### src/rtl/dilithium_pkg.sv
// Shared ML-DSA constants: modulus, polynomial shape, challenge code points and
// the unpacker state encoding. SampleInBall packs with the same code constants.
package dilithium_pkg;
  localparam int N           = 256;
  localparam int TAU         = 60;
  localparam int COEFF_WIDTH = 2;
  localparam int Q           = 8380417;
  localparam int COEFF_BITS  = 23;

  localparam logic [1:0] CODE_ZERO = 2'b00;
  localparam logic [1:0] CODE_POS  = 2'b01;
  localparam logic [1:0] CODE_NEG  = 2'b11;

  typedef enum logic [1:0] {
    ST_IDLE   = 2'd0,
    ST_STREAM = 2'd1,
    ST_DONE   = 2'd2
  } state_t;
endpackage

### src/rtl/challenge_coeff_decode.sv
// One lane of challenge decode: 2-bit code to a coefficient in [0, Q).
// Code 2'b10 is not produced by SampleInBall; it decodes to 0 and flags illegal.
module challenge_coeff_decode
  import dilithium_pkg::*;
(
  input  logic [1:0]            code,
  output logic [COEFF_BITS-1:0] coeff,
  output logic                  nonzero,
  output logic                  illegal
);
  always_comb begin
    coeff   = '0;
    nonzero = 1'b0;
    illegal = 1'b0;
    case (code)
      CODE_ZERO: ;
      CODE_POS: begin
        coeff   = COEFF_BITS'(1);
        nonzero = 1'b1;
      end
      CODE_NEG: begin
        coeff   = COEFF_BITS'(Q - 1);
        nonzero = 1'b1;
      end
      default: illegal = 1'b1;
    endcase
  end
endmodule

### src/rtl/challenge_unpack.sv
// Streams the packed challenge polynomial as LANES decoded coefficients per beat,
// accumulating Hamming weight and illegal-code status for a final err verdict.
module challenge_unpack
  import dilithium_pkg::*;
#(
  parameter int N             = dilithium_pkg::N,
  parameter int TAU           = dilithium_pkg::TAU,
  parameter int COEFF_WIDTH   = dilithium_pkg::COEFF_WIDTH,
  parameter int Q             = dilithium_pkg::Q,
  parameter int DATA_OUT_BITS = 64
) (
  input  logic                       clk,
  input  logic                       rst_n,
  input  logic                       start,
  input  logic [COEFF_WIDTH*N-1:0]   poly_pack,
  output logic                       busy,
  output logic                       out_valid,
  input  logic                       out_ready,
  output logic [DATA_OUT_BITS-1:0]   out_data,
  output logic                       out_last,
  output logic                       done,
  output logic [8:0]                 weight,
  output logic                       err
);
  localparam int LANES = DATA_OUT_BITS / 32;
  localparam int BEATS = N / LANES;
  localparam int CW    = $clog2(BEATS);
  localparam int PW    = COEFF_WIDTH * N;
  localparam int SH    = COEFF_WIDTH * LANES;

  state_t                              state, state_nxt;
  logic [PW-1:0]                       shreg;
  logic [CW-1:0]                       beat_cnt;
  logic [8:0]                          weight_q;
  logic                                illegal_q;
  logic                                err_q;

  logic [LANES-1:0][COEFF_BITS-1:0]    lane_coeff;
  logic [LANES-1:0]                    lane_nz;
  logic [LANES-1:0]                    lane_ill;
  logic [8:0]                          nz_cnt;
  logic [8:0]                          weight_nxt;
  logic                                ill_nxt;
  logic                                hs;
  logic                                beat_last;

  for (genvar g = 0; g < LANES; g++) begin : g_lane
    challenge_coeff_decode u_dec (
      .code    (shreg[COEFF_WIDTH*g +: 2]),
      .coeff   (lane_coeff[g]),
      .nonzero (lane_nz[g]),
      .illegal (lane_ill[g])
    );
  end

  always_comb begin
    nz_cnt = '0;
    for (int k = 0; k < LANES; k++) nz_cnt = nz_cnt + 9'(lane_nz[k]);
  end

  assign weight_nxt = weight_q + nz_cnt;
  assign ill_nxt    = illegal_q | (|lane_ill);
  assign out_valid  = (state == ST_STREAM);
  assign beat_last  = (beat_cnt == CW'(BEATS - 1));
  assign hs         = out_valid && out_ready;
  assign out_last   = out_valid && beat_last;
  assign busy       = (state != ST_IDLE);
  assign done       = (state == ST_DONE);
  assign weight     = weight_q;
  assign err        = err_q;

  // Lanes are gated so the bus reads zero whenever no beat is offered.
  always_comb begin
    out_data = '0;
    if (out_valid)
      for (int k = 0; k < LANES; k++)
        out_data[32*k +: 32] = {{(32-COEFF_BITS){1'b0}}, lane_coeff[k]};
  end

  always_comb begin
    state_nxt = state;
    case (state)
      ST_IDLE:   if (start) state_nxt = ST_STREAM;
      ST_STREAM: if (hs && beat_last) state_nxt = ST_DONE;
      ST_DONE:   state_nxt = ST_IDLE;
      default:   state_nxt = ST_IDLE;
    endcase
  end

  always_ff @(posedge clk) begin
    if (!rst_n) begin
      state     <= ST_IDLE;
      shreg     <= '0;
      beat_cnt  <= '0;
      weight_q  <= '0;
      illegal_q <= 1'b0;
      err_q     <= 1'b0;
    end else begin
      state <= state_nxt;
      case (state)
        ST_IDLE: if (start) begin
          shreg     <= poly_pack;
          beat_cnt  <= '0;
          weight_q  <= '0;
          illegal_q <= 1'b0;
          err_q     <= 1'b0;
        end
        ST_STREAM: if (hs) begin
          shreg     <= shreg >> SH;
          beat_cnt  <= beat_cnt + 1'b1;
          weight_q  <= weight_nxt;
          illegal_q <= ill_nxt;
          // Verdict is formed from the post-beat totals so it is ready in DONE.
          if (beat_last) err_q <= ill_nxt | (weight_nxt != 9'(TAU));
        end
        default: ;
      endcase
    end
  end
endmodule

### config.mk
export PLATFORM = asap7
export DESIGN_NAME = challenge_unpack
export DESIGN_NICKNAME = d
export VERILOG_FILES = /design/src/rtl/dilithium_pkg.sv /design/src/rtl/challenge_coeff_decode.sv /design/src/rtl/challenge_unpack.sv
export SDC_FILE = /design/constraint.sdc
export NUM_CORES = 1
export LEC_CHECK = 0
export ABC_AREA = 1
export BUFFER_PORTS_ARGS = -buffer_cell BUFx2_ASAP7_75t_R
export CORE_MARGIN = 1
export CORE_UTILIZATION = 38
export CORNER = BC
export DETAILED_ROUTE_END_ITERATION = 10
export MAX_ROUTING_LAYER = M5
export SETUP_SLACK_MARGIN = 10.0
export SYNTH_ARGS = -nofsm -noshare
export SYNTH_HDL_FRONTEND = slang
export SYNTH_SLANG_ARGS = --single-unit
### constraint.sdc
# times in ps, capacitances in fF
create_clock -name clk -period 380 [get_ports clk]
set_input_delay 19 -clock clk [delete_from_list [all_inputs] [get_ports clk]]
set_output_delay 19 -clock clk [all_outputs]
set_load 5 [all_outputs]
==> flow_summary.yaml, run 1 <==
floorplan:
  start_util: 0.382
  io-pin-count: 594
  rows: 120
  dieArea_mm2: 0.00119
  die_h_um: 34.5
  fp.dieW_um: 34.5
  core-area_mm2: 0.00105
synthesis:
  ys_warn_count: 1
  synth_top_cell_area_share: 0.385
  synth-seq-cells: 532
  yosysTopAreaCell: "DFFHQNx1"
  avgSynthCellArea_um2: 0.132
  synth_cell_types: 32
  synth.yosys.seq_area_share: 0.385
  syn_inst: 3047
  synth.cell_area_um2: 402
  synth_area_leaders: "DFFHQNx1 39%, AOI21x1 15%, OA21x2 13%, NAND2x1 11%, AO21x1 11%"
setup_path:
  crit_family: "simple AND/OR/NAND/NOR gates"
  crit_arrival_ps: 384
  crit_buf_inv: 3
  cp_cell_sequence: "INVx2 > AND3x1 > NOR2x2 > INVx11 > BUFx24 > AOI21x1"
  path_max_fanout: 74
  crit_type: "register to register"
  worstSetupEndpointType: "register"
  r2r_end: "shreg[379]"
  crit_required_ps: 454
  timing.rr.start: "state[0]"
  start_kind: "register"
  crit_slowest_cell: "NOR2x2"
  r2r_slack_ps: 70
  reg2reg_depth: 6
  cpPeakStageDelay_ps: 46
  crit_cells: 6
worst_hold_path:
  hp-start: "poly_pack[222]"
  min_to: "shreg[222]"
  holdCritPathClass: "primary input to register"
  hold_depth: 4
sta:
  final_hold_viol_count: 119
  worst_pin_slew_ps: 155
  max_freq_mhz: 3220
  setup_violations: 0
  rsz0062_at_grt: "false"
  period_needed_ps: 310
  maxSlewViolCount: 0
  fin_crit_sh: 0.817
  fin_hold_ws_ps: -35.1
  fin_skew_ps: 12.1
  tns_ps: 0
  maxSlewHeadroom: 0.517
layout:
  final_common_cell: "BUFx2"
  final_cell_mix: "2195 x BUFx2, 532 x DFFHQNx1, 527 x NAND2x1"
  area_delta_synth_final_pct: 39.4
  fin_area_um2: 561
  diodes: 0
  fin_nets: 5560
  drive_above_1_share: 0.565
drt:
  via_per_inst: 6.49
  antenna_left: 0
  dr.pass1.iters: 4
  totalWireLength_um: 10400
  first_iter_violations: 595
  num_vias: 34800
  drcViolationCount: 0
  wl_per_cell_um: 1.93
pwr:
  power_leakage_nw: 320
  powerDensity_mw_per_mm2: 11000
  ir_drop_mv: 6.11
cts:
  cts.sinks: 532
  max-clock-path-buffers: 3
  cts_root_buf: "BUFx8"
  clk_latency_ps: 83
  h-tree-depth: 1
  clk_pin_slew_ps: 18
  cts_tree: "built"
  cts_made_buffers: 30
status:
  status: "complete, but fails checks"
  violations: "negative hold slack"
global_route:
  grt_usage: 0.123
  m4_usage: 0.0225
  grt_pass1_wl_um: 15000
  grt_use_m3: 0.181
  grt_pass1_vias: 29200
  grtUsagem2: 0.234
  grt_max_degree: 94
  overflow: 0
  top_usage_layer: "M2"
place:
  numPortBuffers: 551
  dp_hpwl_um: 6530
  gp_congestion: 0.578
  placed_area_um2: 428
job:
  drv_cap: 0
where the power goes:
group | switching (mW) | leakage (nW) | internal (mW)
Combinational | 0.875 | 222 | 1.01
Sequential | 0.122 | 85.5 | 2.40
Clock | 0.813 | 12.7 | 0.915
cell type report:
type | count | area [um^2]
Tie cell | 42 | 1.84
Inverter | 36 | 1.94
Clock buffer | 46 | 12.1
Clock inverter | 10 | 1.44
Sequential cell | 532 | 155
Timing Repair Buffer | 2268 | 169
Fill cell | 5161 | 492
Tap cell | 301 | 8.78
Multi-Input combinational cell | 2133 | 211
worst max path at each step:
stage / to / slack (ps) / startpoint
CTS: shreg[31] / 92 / state[0]
global placement: shreg[411] / 98 / state[0]
global route: shreg[412] / 39 / state[0]
finish: shreg[379] / 70 / state[0]
detailed placement: shreg[413] / 91 / state[0]
floorplan: err / 170 / shreg[0]
registers in the layout, indices dropped and copies added, names as in the netlist:
name       flops
beat_cnt       7
err            1
illegal_q      1
shreg        512
state          2
weight         9
worst reg2reg max path, delay by kind of cell, from the launching register on:
| family | cells | stage delay, ps |
|---|---|---|
| compound gates | 1 | 57 |
| flops | 1 | 46 |
| simple gates | 2 | 92 |
| buf+inv | 3 | 109 |
logic make-up after synthesis:
kind of cell             after synthesis  synth area share
flip-flops                           532             0.385
AO/OA/AOI/OAI                       1554             0.395
XOR/XNOR                               4           0.00159
buffers and inverters                381            0.0911
other                                  1          0.000109
adder cells (fa/ha/maj)                1          0.000507
AND/OR/NAND/NOR                      574             0.126
Yosys cell counts, drive strengths merged:
cell type    n
NOR3         2
OA22         1
BUF        345
AND4         2
NOR2        12
NAND2      527
TIELO        1
NAND3        2
AO21       513
OAI21        3
AOI221       1
OA21       510
DFFHQN     532
AND3        13
AND2        15
INV         36
XOR2         4
FA           1
OA211        2
AO32         6
OAI22        2
AOI21      513
AO22         3
OR4          1
what timing repair did:
action                                 CTS  global route
endpoints found under the hold margin  528           342
setup buffers                            0             0
gates resized for setup                  0             0
hold buffers                           746           896
through the flow:
stage	hold slack [ps]	power [mW]	instances	utilization	setup slack (ps)
CTS	-42.2	5.89	4472	0.471	92.0
detailed placement	36.4	3.98	3670	0.406	91.0
global route	-37.1	6.32	5368	0.533	39.3
global placement	36.0	3.98	3670	0.406	97.8
finish	-35.1	6.14	5368	0.533	69.7
floorplan	19.0	3.83	3088	-	170
per-layer routing:
| metal | vias up | wire (um) |
|---|---|---|
| M1 | 14300 | - |
| M5 | 0 | 443 |
| M7 | - | 0 |
| M6 | 0 | 0 |
| M2 | 18400 | 4060 |
| M3 | 1731 | 4970 |
| M4 | 400 | 877 |
Note: power is estimated with default switching activity, not from simulation.
==> run 2, diff against run 1 <==
==> constraint.sdc (replaced) <==
# times in ps, capacitances in fF
create_clock -name clk -period 300 [get_ports clk]
set_input_delay 15 -clock clk [delete_from_list [all_inputs] [get_ports clk]]
set_output_delay 15 -clock clk [all_outputs]
set_load 5 [all_outputs]
==> flow_summary.yaml, run 2 (synthesis gave the netlist of run 1 again) <==
status:
  status: "complete, but fails checks"
  violations: "negative hold slack"
drt:
  num_vias: 35300
  antenna_left: 0
  drcViolationCount: 0
  wl_per_cell_um: 1.96
  via_per_inst: 6.53
  totalWireLength_um: 10600
  dr.pass1.iters: 4
  first_iter_violations: 754
layout:
  drive_above_1_share: 0.568
  instances_no_fill: 5411
  final_util: 0.538
  final_common_cell: "BUFx2"
  area_delta_synth_final_pct: 40.7
  largest_reg_flops: 512
  final_cell_mix: "2209 x BUFx2, 532 x DFFHQNx1, 527 x NAND2x1"
  diodes: 0
  n_fill_cell: 5119
  largest_register: "shreg"
  fin_area_um2: 567
  fin_nets: 5605
setup_path:
  path_max_fanout: 70
  worstSetupEndpointType: "register"
  start_kind: "register"
  reg2reg_depth: 10
  crit_required_ps: 371
  crit_arrival_ps: 360
  crit_type: "register to register"
pwr:
  powerDensity_mw_per_mm2: 13700
  power_mw: 7.78
  power_leakage_nw: 325
  ir_drop_mv: 6.89
sta:
  final_hold_viol_count: 151
  tns_ps: 0
  rsz0062_at_grt: "false"
  maxSlewViolCount: 0
  fin_hold_ws_ps: -37.3
  setup_slack_ps: 10.6
  period_needed_ps: 289
  max_freq_mhz: 3460
  fin_skew_ps: 10.5
  setup_violations: 0
  worst_pin_slew_ps: 157
  maxSlewHeadroom: 0.510
  fin_crit_sh: 0.965
floorplan:
  dieArea_mm2: 0.00119
  start_util: 0.382
  rows: 120
  die_h_um: 34.5
  fp.dieW_um: 34.5
  io-pin-count: 594
  core-area_mm2: 0.00105
global_route:
  m4_usage: 0.0234
  grt_max_degree: 84
  grt_use_m3: 0.187
  grtUsagem2: 0.237
  grt_usage: 0.126
  top_usage_layer: "M2"
  overflow: 0
  grt_pass1_wl_um: 15300
  grt_pass1_vias: 29800
cts:
  clk_pin_slew_ps: 17
  cts.sinks: 532
  cts_tree: "built"
  h-tree-depth: 1
  max-clock-path-buffers: 3
  clk_latency_ps: 80
  cts_made_buffers: 29
  cts_root_buf: "BUFx8"
place:
  gp_congestion: 0.600
  dp_slack_ps: 44.1
  dp.cells: 3696
  numPortBuffers: 551
  dp_hpwl_um: 6650
  placed_area_um2: 432
worst_hold_path:
  holdCritPathClass: "primary input to register"
  hold_depth: 4
job:
  drv_cap: 0
run 2: changes by cell type in the layout (fill, tap and decap cells not counted), sizes merged:
cell / before / now
INV: 44 / 46
BUF: 2314 / 2352
CKINVDC: 2 / 5
run 2: cell type report:
cell class / count / area, um^2 / share of cell area
multi-input cells: 2133 / 211 / 0.372
repair buffers: 2314 / 175 / 0.308
flip-flops and latches: 532 / 155 / 0.274
clock buffers: 38 / 11.0 / 0.0194
well taps: 301 / 8.78 / 0.0155
clock inverters: 15 / 2.46 / 0.00435
inverters: 36 / 1.94 / 0.00342
tie cells: 42 / 1.84 / 0.00324
run 2: critical path: stages, from the launching register on:
cell,delay (ps)
DFFHQNx1,45
INVx2,13
AND2x4,21
INVx13,13
BUFx6f,46
NAND2x1,18
BUFx2,16
OA21x2,15
BUFx2,14
AOI21x1,6
BUFx2,15
run 2: repair_timing:
action / CTS / global route
resized for setup: 0 / 5
endpoints found under the hold margin: 528 / 378
setup buffers: 0 / 5
hold buffers: 754 / 903
setup endpoints to repair: 0 / 21
run 2: per-layer routing:
metal | vias to the layer above | routed length, um
M1 | 14400 | -
M2 | 18800 | 4160
M3 | 1750 | 5100
M4 | 402 | 912
M5 | 0 | 443
M6 | 0 | 0
M7 | - | 0
run 2: final timing paths:
check	start	slack [ps]	endpoint
max	state[0]	11	shreg[396]
min	poly_pack[156]	-37	shreg[156]
max reg2reg	state[0]	11	shreg[396]
min reg2reg	beat_cnt[6]	36	beat_cnt[6]
run 2: power breakdown:
group	internal, mW	total [mW]	leakage (nW)	switching [mW]
Sequential	3.05	3.20	85.5	0.156
Combinational	1.33	2.46	227	1.13
Clock	1.08	2.12	12.1	1.04
==> run 3, diff against run 2 <==
--- a/config.mk
+++ b/config.mk
@@ -12,6 +12,7 @@
 export CORNER = BC
 export DETAILED_ROUTE_END_ITERATION = 10
 export MAX_ROUTING_LAYER = M5
+export PLACE_DENSITY = 0.7
 export SETUP_SLACK_MARGIN = 10.0
 export SYNTH_ARGS = -nofsm -noshare
 export SYNTH_HDL_FRONTEND = slang
==> flow_summary.yaml, run 3 (synthesis gave the netlist of run 1 again) <==
sta:
  setup_violations: 0
  max_freq_mhz: 3480
  setup_slack_ps: 12.7
  fin_crit_sh: 0.958
  maxSlewHeadroom: 0.525
  final_hold_viol_count: 173
  period_needed_ps: 287
  maxSlewViolCount: 0
  fin_hold_ws_ps: -39.2
  fin_skew_ps: 15.7
  worst_pin_slew_ps: 152
  rsz0062_at_grt: "true"
pwr:
  powerDensity_mw_per_mm2: 13700
  p_clk_frac: 0.267
  ir_drop_mv: 7.95
  combPwrFrac: 0.318
  internal_power_mw: 5.42
  power.share.switching: 0.298
  power_leakage_nw: 321
  netSwitchingPower_mw: 2.30
  p_seq_frac: 0.416
layout:
  diodes: 0
  largest_reg_flops: 512
  final_common_cell: "BUFx2"
  fin_area_um2: 561
  final_cell_mix: "2204 x BUFx2, 532 x DFFHQNx1, 527 x NAND2x1"
  fin_nets: 5577
  n_fill_cell: 4402
  largest_register: "shreg"
  drive_above_1_share: 0.566
  area_delta_synth_final_pct: 39.5
global_route:
  grtUsagem2: 0.229
  top_usage_layer: "M2"
  grt_usage: 0.125
  grt_max_degree: 89
  m4_usage: 0.0217
  overflow: 0
  grt_use_m3: 0.191
  grt_pass1_wl_um: 15200
  grt_pass1_vias: 29800
place:
  numPortBuffers: 551
  placed_area_um2: 429
  gp_congestion: 0.593
  dp_hpwl_um: 6480
  dp_slack_ps: 53.1
drt:
  drcViolationCount: 0
  m2_length_um: 3940
  antenna_left: 0
  dr.pass1.iters: 4
  first_iter_violations: 782
  num_vias: 36000
  dr_wl_m4_um: 1070
  routed-wl-m3_um: 5680
  totalWireLength_um: 11200
  via_per_inst: 6.70
  wl_per_cell_um: 2.08
setup_path:
  crit_arrival_ps: 358
  start_kind: "register"
  crit_type: "register to register"
  worstSetupEndpointType: "register"
  reg2reg_depth: 10
  path_max_fanout: 71
  crit_required_ps: 371
cts:
  max-clock-path-buffers: 3
  h-tree-depth: 1
  cts_root_buf: "BUFx8"
  cts_tree: "built"
  clk_pin_slew_ps: 21
  clk_latency_ps: 86
  cts.sinks: 532
  cts_made_buffers: 28
status:
  violations: "negative hold slack"
  status: "complete, but fails checks"
floorplan:
  io-pin-count: 594
  dieArea_mm2: 0.00119
  fp.dieW_um: 34.5
  start_util: 0.382
  die_h_um: 34.5
  rows: 120
  core-area_mm2: 0.00105
job:
  drv_cap: 0
worst_hold_path:
  hold_depth: 4
  holdCritPathClass: "primary input to register"
run 3: cell count changes in the layout (fill, tap and decap cells not counted), moves of 2 or more:
cell,before,now
BUFx2,2209,2204
BUFx3,56,58
BUFx6f,44,20
CKINVDCx5p33,3,0
INVx5,2,0
INVx6,1,3
run 3: worst max-delay path, stage by stage (launching register included):
cell and delay, ps:
DFFHQNx1 46, INVx2 13, AND2x4 23, INVx13 17, BUFx16f 42, NAND2x1 13, BUFx2 15, OA21x2 15
BUFx2 14, AOI21x1 7, BUFx2 16
run 3: through the flow:
step	hold slack, ps	utilization	power, mW	TNS (ps)	std cells
6_report	-39.2	0.533	7.72	0	5382
5_1_grt	-40.9	0.533	7.92	-0.476	5382
4_1_cts	-49.1	0.470	7.35	0	4481
3_5_place_dp	36.4	0.407	5.04	0	3680
3_3_place_gp	36.1	0.407	5.03	0	3680
2_1_floorplan	15.0	-	4.85	0	3088
run 3: area by class of cell:
| type | instances | area, um^2 | area share |
|---|---|---|---|
| tie | 42 | 1.84 | 0.00327 |
| timing repair buffer | 2287 | 171 | 0.305 |
| inverter | 36 | 1.94 | 0.00345 |
| sequential | 532 | 155 | 0.276 |
| multi-input combinational | 2133 | 211 | 0.375 |
| clock buffer | 40 | 11.0 | 0.0195 |
| clock inverter | 11 | 0.933 | 0.00166 |
| tap | 301 | 8.78 | 0.0156 |
run 3: repair_timing:
action                     in CTS  in global routing
resized for setup               0                 11
hold endpoints to repair      530                380
setup endpoints to repair       0                 29
hold buffers                  750                899
setup buffers                   0                  0
run 3: final timing paths:
path	startpoint	end	slack, ps
worst max-delay path	state[0]	shreg[127]	13
worst min-delay path	poly_pack[17]	shreg[17]	-39
worst min register to register	beat_cnt[6]	beat_cnt[6]	36
worst max register to register	state[0]	shreg[127]	13
run 3: layer usage:
layer	up-vias	share of wire
M1	14400	-
M2	19000	0.35
M3	2217	0.51
M4	451	0.095
M5	0	0.046
M6	0	0
M7	-	0
run 3: power groups by stage:
stage | Sequential, mW | Clock (mW) | Combinational (mW)
global route | 3.22 | 2.15 | 2.55
global placement | 3.29 | 0 | 1.74
finish | 3.21 | 2.06 | 2.45
floorplan | 3.26 | 0 | 1.59
CTS | 3.21 | 2.08 | 2.06
detailed placement | 3.29 | 0 | 1.75
